==> src/rtl/cpu_mu0_waitreq.sv <==
// MU0 core: waitrequest-stalled memory bus, registered OUT port; MU0_ILLEGAL_TRAP_EN makes illegal opcodes halt with fault.
// Latency: 3 cycles per instruction (4 for LDA/ADD/SUB) plus one cycle per waitrequest cycle.
// Backpressure: a pending read/write holds address, request and writedata until waitrequest drops.
module cpu_mu0_waitreq #(
    parameter int                    DATA_WIDTH = 16,
    parameter logic [DATA_WIDTH-5:0] RESET_PC   = '0
) (
    input  logic                  clk,
    input  logic                  rst,
    output logic                  running,
    output logic [DATA_WIDTH-5:0] address,
    output logic                  read,
    output logic                  write,
    input  logic                  waitrequest,
    output logic [DATA_WIDTH-1:0] writedata,
    input  logic [DATA_WIDTH-1:0] readdata,
    output logic                  out_valid,
    output logic [DATA_WIDTH-1:0] out_data,
    output logic                  fault
);
    localparam int ADDR_WIDTH = DATA_WIDTH - 4;

    localparam logic [3:0] OP_LDA = 4'd0;
    localparam logic [3:0] OP_STO = 4'd1;
    localparam logic [3:0] OP_ADD = 4'd2;
    localparam logic [3:0] OP_SUB = 4'd3;
    localparam logic [3:0] OP_JMP = 4'd4;
    localparam logic [3:0] OP_JGE = 4'd5;
    localparam logic [3:0] OP_JNE = 4'd6;
    localparam logic [3:0] OP_STP = 4'd7;
    localparam logic [3:0] OP_OUT = 4'd8;

    typedef enum logic [2:0] {
        S_START,
        S_FETCH_ADDR,
        S_FETCH_DATA,
        S_EXEC_ADDR,
        S_EXEC_DATA,
        S_HALTED
    } state_t;

    state_t                state;
    logic [ADDR_WIDTH-1:0] pc;
    logic [ADDR_WIDTH-1:0] pc_inc;
    logic [ADDR_WIDTH-1:0] operand;
    logic [ADDR_WIDTH-1:0] next_pc;
    logic [DATA_WIDTH-1:0] acc;
    logic [DATA_WIDTH-1:0] instr;
    logic [3:0]            opcode;
    logic [3:0]            rd_opcode;
    logic                  rd_is_load;

    assign opcode     = instr[DATA_WIDTH-1 -: 4];
    assign operand    = instr[ADDR_WIDTH-1:0];
    assign rd_opcode  = readdata[DATA_WIDTH-1 -: 4];
    assign rd_is_load = (rd_opcode == OP_LDA) || (rd_opcode == OP_ADD) || (rd_opcode == OP_SUB);
    assign pc_inc     = pc + ADDR_WIDTH'(1);
    assign writedata  = acc;

    // Control-flow target for the single-cycle EXEC_ADDR opcodes; everything else falls through.
    always_comb begin
        next_pc = pc_inc;
        case (opcode)
            OP_JMP:  next_pc = operand;
            OP_JGE:  if (!acc[DATA_WIDTH-1]) next_pc = operand;
            OP_JNE:  if (acc != '0) next_pc = operand;
            default: next_pc = pc_inc;
        endcase
    end

`ifdef MU0_ILLEGAL_TRAP_EN
    logic fault_q;
    assign fault = fault_q;
`else
    assign fault = 1'b0;
`endif

    always_ff @(posedge clk or negedge rst) begin
        if (!rst) begin
            state     <= S_START;
            pc        <= RESET_PC;
            acc       <= '0;
            instr     <= '0;
            running   <= 1'b0;
            address   <= RESET_PC;
            read      <= 1'b0;
            write     <= 1'b0;
            out_valid <= 1'b0;
            out_data  <= '0;
`ifdef MU0_ILLEGAL_TRAP_EN
            fault_q   <= 1'b0;
`endif
        end else begin
            out_valid <= 1'b0;
            case (state)
                S_START: begin
                    running <= 1'b1;
                    address <= pc;
                    read    <= 1'b1;
                    state   <= S_FETCH_ADDR;
                end
                S_FETCH_ADDR: begin
                    if (!waitrequest) begin
                        read  <= 1'b0;
                        state <= S_FETCH_DATA;
                    end
                end
                S_FETCH_DATA: begin
                    // Decode straight from readdata so the operand request is already on the bus in EXEC_ADDR.
                    instr   <= readdata;
                    address <= readdata[ADDR_WIDTH-1:0];
                    read    <= rd_is_load;
                    write   <= (rd_opcode == OP_STO);
                    state   <= S_EXEC_ADDR;
                end
                S_EXEC_ADDR: begin
                    case (opcode)
                        OP_LDA, OP_ADD, OP_SUB: begin
                            if (!waitrequest) begin
                                read  <= 1'b0;
                                state <= S_EXEC_DATA;
                            end
                        end
                        OP_STO: begin
                            if (!waitrequest) begin
                                write   <= 1'b0;
                                pc      <= pc_inc;
                                address <= pc_inc;
                                read    <= 1'b1;
                                state   <= S_FETCH_ADDR;
                            end
                        end
                        OP_JMP, OP_JGE, OP_JNE, OP_OUT: begin
                            if (opcode == OP_OUT) begin
                                out_data  <= acc;
                                out_valid <= 1'b1;
                            end
                            pc      <= next_pc;
                            address <= next_pc;
                            read    <= 1'b1;
                            state   <= S_FETCH_ADDR;
                        end
                        OP_STP: begin
                            running <= 1'b0;
                            state   <= S_HALTED;
                        end
                        default: begin
`ifdef MU0_ILLEGAL_TRAP_EN
                            fault_q <= 1'b1;
                            running <= 1'b0;
                            state   <= S_HALTED;
`else
                            pc      <= next_pc;
                            address <= next_pc;
                            read    <= 1'b1;
                            state   <= S_FETCH_ADDR;
`endif
                        end
                    endcase
                end
                S_EXEC_DATA: begin
                    case (opcode)
                        OP_ADD:  acc <= acc + readdata;
                        OP_SUB:  acc <= acc - readdata;
                        default: acc <= readdata;
                    endcase
                    pc      <= pc_inc;
                    address <= pc_inc;
                    read    <= 1'b1;
                    state   <= S_FETCH_ADDR;
                end
                S_HALTED: begin
                    read  <= 1'b0;
                    write <= 1'b0;
                end
                default: begin
                    running <= 1'b0;
                    read    <= 1'b0;
                    write   <= 1'b0;
                    state   <= S_HALTED;
                end
            endcase
        end
    end
endmodule

==> config.mk <==
export PLATFORM = asap7
export DESIGN_NAME = cpu_mu0_waitreq
export DESIGN_NICKNAME = d
export VERILOG_FILES = /design/src/rtl/cpu_mu0_waitreq.sv
export SDC_FILE = /design/constraint.sdc
export NUM_CORES = 1
export LEC_CHECK = 0
export ABC_AREA = 1
export CAP_MARGIN = 20
export CORE_UTILIZATION = 65
export CORNER = BC
export CTS_BUF_LIST = BUFx16f_ASAP7_75t_R
export CTS_CLUSTER_DIAMETER = 25
export DETAILED_ROUTE_END_ITERATION = 10
export DONT_BUFFER_PORTS = 1
export PLACE_DENSITY_LB_ADDON = 0.08
export SLEW_MARGIN = 20
export SYNTH_ARGS = -nofsm -noshare
export SYNTH_HDL_FRONTEND = slang
export SYNTH_SLANG_ARGS = --single-unit
export TNS_END_PERCENT = 30
==> constraint.sdc <==
# times in ps, capacitances in fF
create_clock -name clk -period 765 [get_ports clk]
set_input_delay 153 -clock clk [delete_from_list [all_inputs] [get_ports clk]]
set_output_delay 153 -clock clk [all_outputs]
set_load 1 [all_outputs]
==> flow_summary.toml, run 1 <==
[global_routing]
grt_pass1_wl_mm = 3.49
grt_use_total_pct = 13.0
overflow = 0
grt_max_degree = 80
grt_pass1_vias = 6728

[hold_path]
hold_path.startpoint = "running"
min_delay_path_depth = 1
hold_class = "reg -> reg"
min_to = "running"

[clock_network]
cts_buffer_depth = 2
cts_sinks = 79
root_buffer = "BUFx16f"
hold_buffers = 0
cts_buffers = 9
clk_latency_ps = 39
htreeDepth = 3
cts_tree = "built"
cts_setup_buffers = 0
cts.clk_slew.worst_paths_ps = 11
cts_resized = 0

[sta]
min_period_ps = 422
fmax_mhz = 2370
relSlewSlack_pct = 33.6
final_max_slew_viol_count = 0
rsz0062_at_grt = "no"
tns_ps = 0
setup_viol = 0
hold_violations = 0
min_period_over_period_pct = 55.1
worst_pin_slew_ps = 213
skew_ps = 4.00

[synth]
yosysTopAreaCell = "DFFASRHQNx1"
synth_comb_area_leader = "compound AO/OA/AOI/OAI gates"
async_reset_ff_share_pct = 100
synth_cell_types = 39
synth_compound_area_share_pct = 29.0
synth_area_per_cell_um2 = 0.121
synthSimpleGateAreaFrac_pct = 27.7
yosysSeqAreaShare_pct = 29.7
synthAdderAreaFrac_pct = 0.333
netlist.area_leader.share_pct = 29.7
yosys.area_share.xor_xnor_pct = 3.85
syn_inst = 833
synth.ff_latch_count = 79
synth_area_leaders = "DFFASRHQNx1, NAND2x1, OAI21x1"
yosysWarnings = 1
syn_area_um2 = 101
synth_ff_type = "DFFASRHQNx1"

[cells_and_area]
nets = 902
num_antenna_cells = 0
layout_commonest_cell = "INVx1"
area_growth_pct = 6.09
drive_gt1_share_pct = 12.6
final_cell_mix = "INVx1, NAND2x1, DFFASRHQNx1, TIEHIx1, AO21x1"
nFillCells = 799

[setup_path]
crit_path_end_kind = "flip-flop"
r2r_cells = 11
r2r_setup_slack_ps = 343
path_class = "reg -> reg"
critPathArrivalTime_ps = 448
max_stage_delay_ps = 68
crit_required_ps = 792
r2r-end = "pc[7]"
crit_path_frequent_cell = "INVx1"
r2r-start = "state[2]"
startpoint_type = "flip-flop"
path_max_fanout = 32
slowest_stage = "INVx1"
path_cells = "INVx1 -> NOR2x1 -> NAND2x1 -> INVx1 -> BUFx3 -> OA21x2 -> NOR2x1 -> OA21x2 -> INVx1 -> AOI21x1 -> AOI22x1"

[place]
dp_hpwl_mm = 1.68
io_buffers = 0
routabilityCongestion = 0.581

[status]
status = "finished clean"

[die]
die_x_um = 14.5
dieHeight_um = 14.5
floorplan.initialDensity_pct = 66.8
rows = 45
die-area_um2 = 209
core_um2 = 151
num_io_pins = 68

[drt]
first_iter_violations = 204
final_antenna_net_count = 0
via_per_inst = 7.83
drc_errors = 0
num_vias = 7649
drt-total-wl_mm = 2.23
wire_per_inst_um = 2.28
drt-pass1-iter-count = 3

[run]
drv_cap = 0

[pwr]
vdd_ir_drop_max_mv = 3.02
total_power_mw = 1.29
p_leak_nw = 54.4
powerDensity_nw_per_um2 = 12100
==> critical path, delay by kind of cell, from the launching register on <==
family | cells | cell delay (ps)
buf+inv | 4 | 143
simple gates | 3 | 108
flops | 1 | 48
compound gates | 4 | 98
==> flip-flops by register name, indices dropped and copies added, names as in the netlist, 3 cells and up <==
register,cells
address,12
out_data,16
writedata,16
pc,12
instr,16
state,3
==> kinds of logic after synthesis <==
logic type,after synthesis
AOI/OAI and AO/OA,261
xor gates and xnor gates,24
adders and majority gates,2
buffers and inverters,178
DFF,79
other,2
and+or+nand+nor,287
==> cells in the mapped netlist, types with 2 or more instances <==
master and number:
OA21x2 17, OR4x1 3, AOI211x1 2, NAND2x1 88, AND3x1 46, AND2x4 2, AO21x1 74, XOR2x2 21
INVx2 2, OA211x2 6, NAND3x1 19, OAI21x1 64, OR3x1 2, AO22x1 9, NOR2x1 73, NOR2x2 6
DFFASRHQNx1 79, INVx1 134, BUFx2 33, OR5x1 2, NOR3x1 6, NAND2x2 7, BUFx6f 4, AND2x2 32
AOI21x1 57, AO221x1 6, AOI22x1 17, OAI22x1 8, BUFx3 4
==> final cells by class <==
type	instances	area, µm²	share of cell area (%)
multi-input cells	574	61.3	57.4
repair buffers	2	0.175	0.164
flip-flops and latches	79	29.9	28.0
well taps	90	2.62	2.45
tie cells	80	3.50	3.27
inverters	136	5.98	5.59
clock inverters	7	0.496	0.464
clock buffers	9	2.89	2.70
==> worst max path at each step <==
stage                           start       endpoint
after floorplan           readdata[5]  writedata[10]
final                        state[2]          pc[7]
after CTS                    state[2]          pc[1]
after global placement       state[2]          pc[5]
after detailed placement     state[2]          pc[1]
after global routing         state[2]          pc[5]
==> routing by layer <==
| layer | wire length (µm) | vias to the layer above | part of all wire (%) | track usage, % |
|---|---|---|---|---|
| M1 | - | 2742 | - | - |
| M2 | 753 | 4242 | 34 | 30.8 |
| M3 | 1110 | 612 | 50 | 26.7 |
| M4 | 317 | 53 | 14 | 3.56 |
| M5 | 47 | 0 | 2.1 | 2.28 |
| M6 | 0 | 0 | 0 | 0 |
| M7 | 0 | - | 0 | 0 |
==> through the flow <==
stage	worst slack, ps	std cells	hold WS (ps)	util, %	instance area, µm²
after detailed placement	350	961	38.5	68.6	104
final	343	977	38.8	70.9	107
after global routing	331	977	40.4	70.9	107
after floorplan	365	911	36.2	-	104
after CTS	348	977	38.9	70.9	107
after global placement	355	961	38.1	68.6	104
==> report_power, final <==
group          internal [mW]  leakage (nW)  switching, mW  total [mW]
registers              0.263          9.12         0.0734       0.337
clock network          0.111          3.26         0.0714       0.182
logic                  0.299          42.1          0.473       0.772
total                  0.673          54.4          0.618        1.29
Note: power is estimated with default switching activity, not from simulation.
==> run 2: changes to the inputs <==
clock period = 390 ps   (was 765 ps; I/O delays follow)
==> run 2 against run 1 <==
  * First-iteration DRC count is 26% lower
  * Final area increased by 0.89%
  * Hold slack worse by 17 ps
  * Clock skew hardly changed
  * Sequential power up 93%
  * Via count down 1.0%
  * Total power is 97% higher
  * Global-route usage decreased by 0.14 points
  * Largest cell class unchanged
  * Largest power group unchanged
  * Highest routed layer unchanged
==> flow_summary.toml, run 2 (synthesis gave the netlist of run 1 again) <==
[global_routing]
grt_max_degree = 80
grt_use_total_pct = 12.9
overflow = 0
grt_pass1_vias = 6672
grt_pass1_wl_mm = 3.43

[setup_path]
startpoint_type = "flip-flop"
crit_path_frequent_cell = "NAND2x1"
r2r-start = "instr[14]"
path_class = "reg -> reg"
max_stage_delay_ps = 58
r2r_cells = 13
slowest_stage = "DFFASRHQNx1"
path_cells = "AND2x4 -> NAND2x2 -> BUFx3 -> NAND2x1 -> XOR2x2 -> XOR2x2 -> NAND2x1 -> OAI21x1 -> NAND2x2 -> NAND2x1 -> XNOR2x1 -> NOR2x1 -> OAI21x1"
startpoint = "instr[14]"
path_max_fanout = 12
critPathArrivalTime_ps = 373
crit_required_ps = 415
crit_path_end_kind = "flip-flop"

[cells_and_area]
multi_input_area_um2 = 61.3
nFillCells = 797
ff_latch_area_um2 = 29.9
nets = 909
area_growth_pct = 7.03
final_cell_mix = "INVx1, NAND2x1, DFFASRHQNx1, TIEHIx1, AO21x1"
drive_gt1_share_pct = 13.3
layout_commonest_cell = "INVx1"
stdcell_area_um2 = 108
num_antenna_cells = 0

[drt]
final_antenna_net_count = 0
m2_length_um = 758
wl_m3_mm = 1.07
first_iter_violations = 150
drt-total-wl_mm = 2.20
m4_length_um = 315
via_per_inst = 7.69
wire_per_inst_um = 2.23
num_vias = 7569
drc_errors = 0
drt-pass1-iter-count = 4

[clock_network]
cts.clk_slew.worst_paths_ps = 10
cts_resized = 0
hold_buffers = 0
cts_tree = "built"
cts_setup_buffers = 0
cts_buffer_depth = 2
htreeDepth = 3
cts_sinks = 79
root_buffer = "BUFx16f"
cts_buffers = 9
clk_latency_ps = 39

[place]
io_buffers = 0
dp_hpwl_mm = 1.68
routabilityCongestion = 0.590
dpl_cell_area_um2 = 104
place_ws_ps = 50.4

[die]
rows = 45
die-area_um2 = 209
core_um2 = 151
dieHeight_um = 14.5
num_io_pins = 68
die_x_um = 14.5
floorplan.initialDensity_pct = 66.8

[sta]
worst_pin_slew_ps = 141
hold_ws_ps = 21.8
hold_violations = 0
skew_ps = 3.99
min_period_over_period_pct = 89.1
tns_ps = 0
relSlewSlack_pct = 55.9
min_period_ps = 348
setup_viol = 0
fin_ws_ps = 42.4
rsz0062_at_grt = "no"
final_max_slew_viol_count = 0
fmax_mhz = 2880

[run]
drv_cap = 0

[pwr]
powerDensity_nw_per_um2 = 23600
p_leak_nw = 55.4
total_power_mw = 2.54
vdd_ir_drop_max_mv = 6.34

[hold_path]
hold_class = "in -> async"

[status]
status = "finished clean"
[run 2: changes by cell type in the layout (fill, tap and decap cells not counted)]
cell / previous run / this run
CKINVDCx5p33: 0 / 1
INVx3: 0 / 2
INVx5: 1 / 2
INVx2: 5 / 3
BUFx3: 2 / 8
INVx4: 2 / 0
BUFx6f: 0 / 1
[run 2: per-stage QoR]
step	util, %	cells
3_3_place_gp	69.1	968
5_1_grt	71.5	984
4_1_cts	71.5	984
3_5_place_dp	69.1	968
6_report	71.5	984
2_1_floorplan	-	911
[run 2: worst max-delay path: cells and delay by family (launching register included)]
family	cells	cell delay (ps)
buffers and inverters	1	30
AO/OA/AOI/OAI	2	37
flip-flops	1	58
XOR/XNOR	3	82
AND/OR/NAND/NOR	7	119
[run 2: path summary, 6_finish.rpt]
check | end | slack [ps]
setup / recovery | writedata[11] | 42
hold / removal | address[3] | 22
setup reg to reg | writedata[11] | 42
hold reg to reg | running | 39
max in group asynchronous | address[6] | 342
min in group clk | running | 39
[run 2: metal layers]
metal	track usage [%]	up-vias	share of wire (%)
M1	-	2755	-
M2	30.6	4142	35
M3	25.9	612	49
M4	3.34	60	14
M5	2.95	0	2.5
M6	0	0	0
M7	0	-	0
[run 2: power breakdown]
group / leakage [nW] / internal, mW / total [mW] / switching, mW
clock network: 3.34 / 0.219 / 0.367 / 0.147
logic: 42.9 / 0.589 / 1.53 / 0.938
registers: 9.12 / 0.517 / 0.649 / 0.132
[run 2: area by class of cell]
class | count | share of cell area, %
Timing Repair Buffer | 9 | 0.784
Clock inverter | 7 | 0.716
Tap cell | 90 | 2.43
Clock buffer | 9 | 2.68
Sequential cell | 79 | 27.8
Multi-Input combinational cell | 574 | 56.9
Tie cell | 80 | 3.24
Inverter | 136 | 5.54
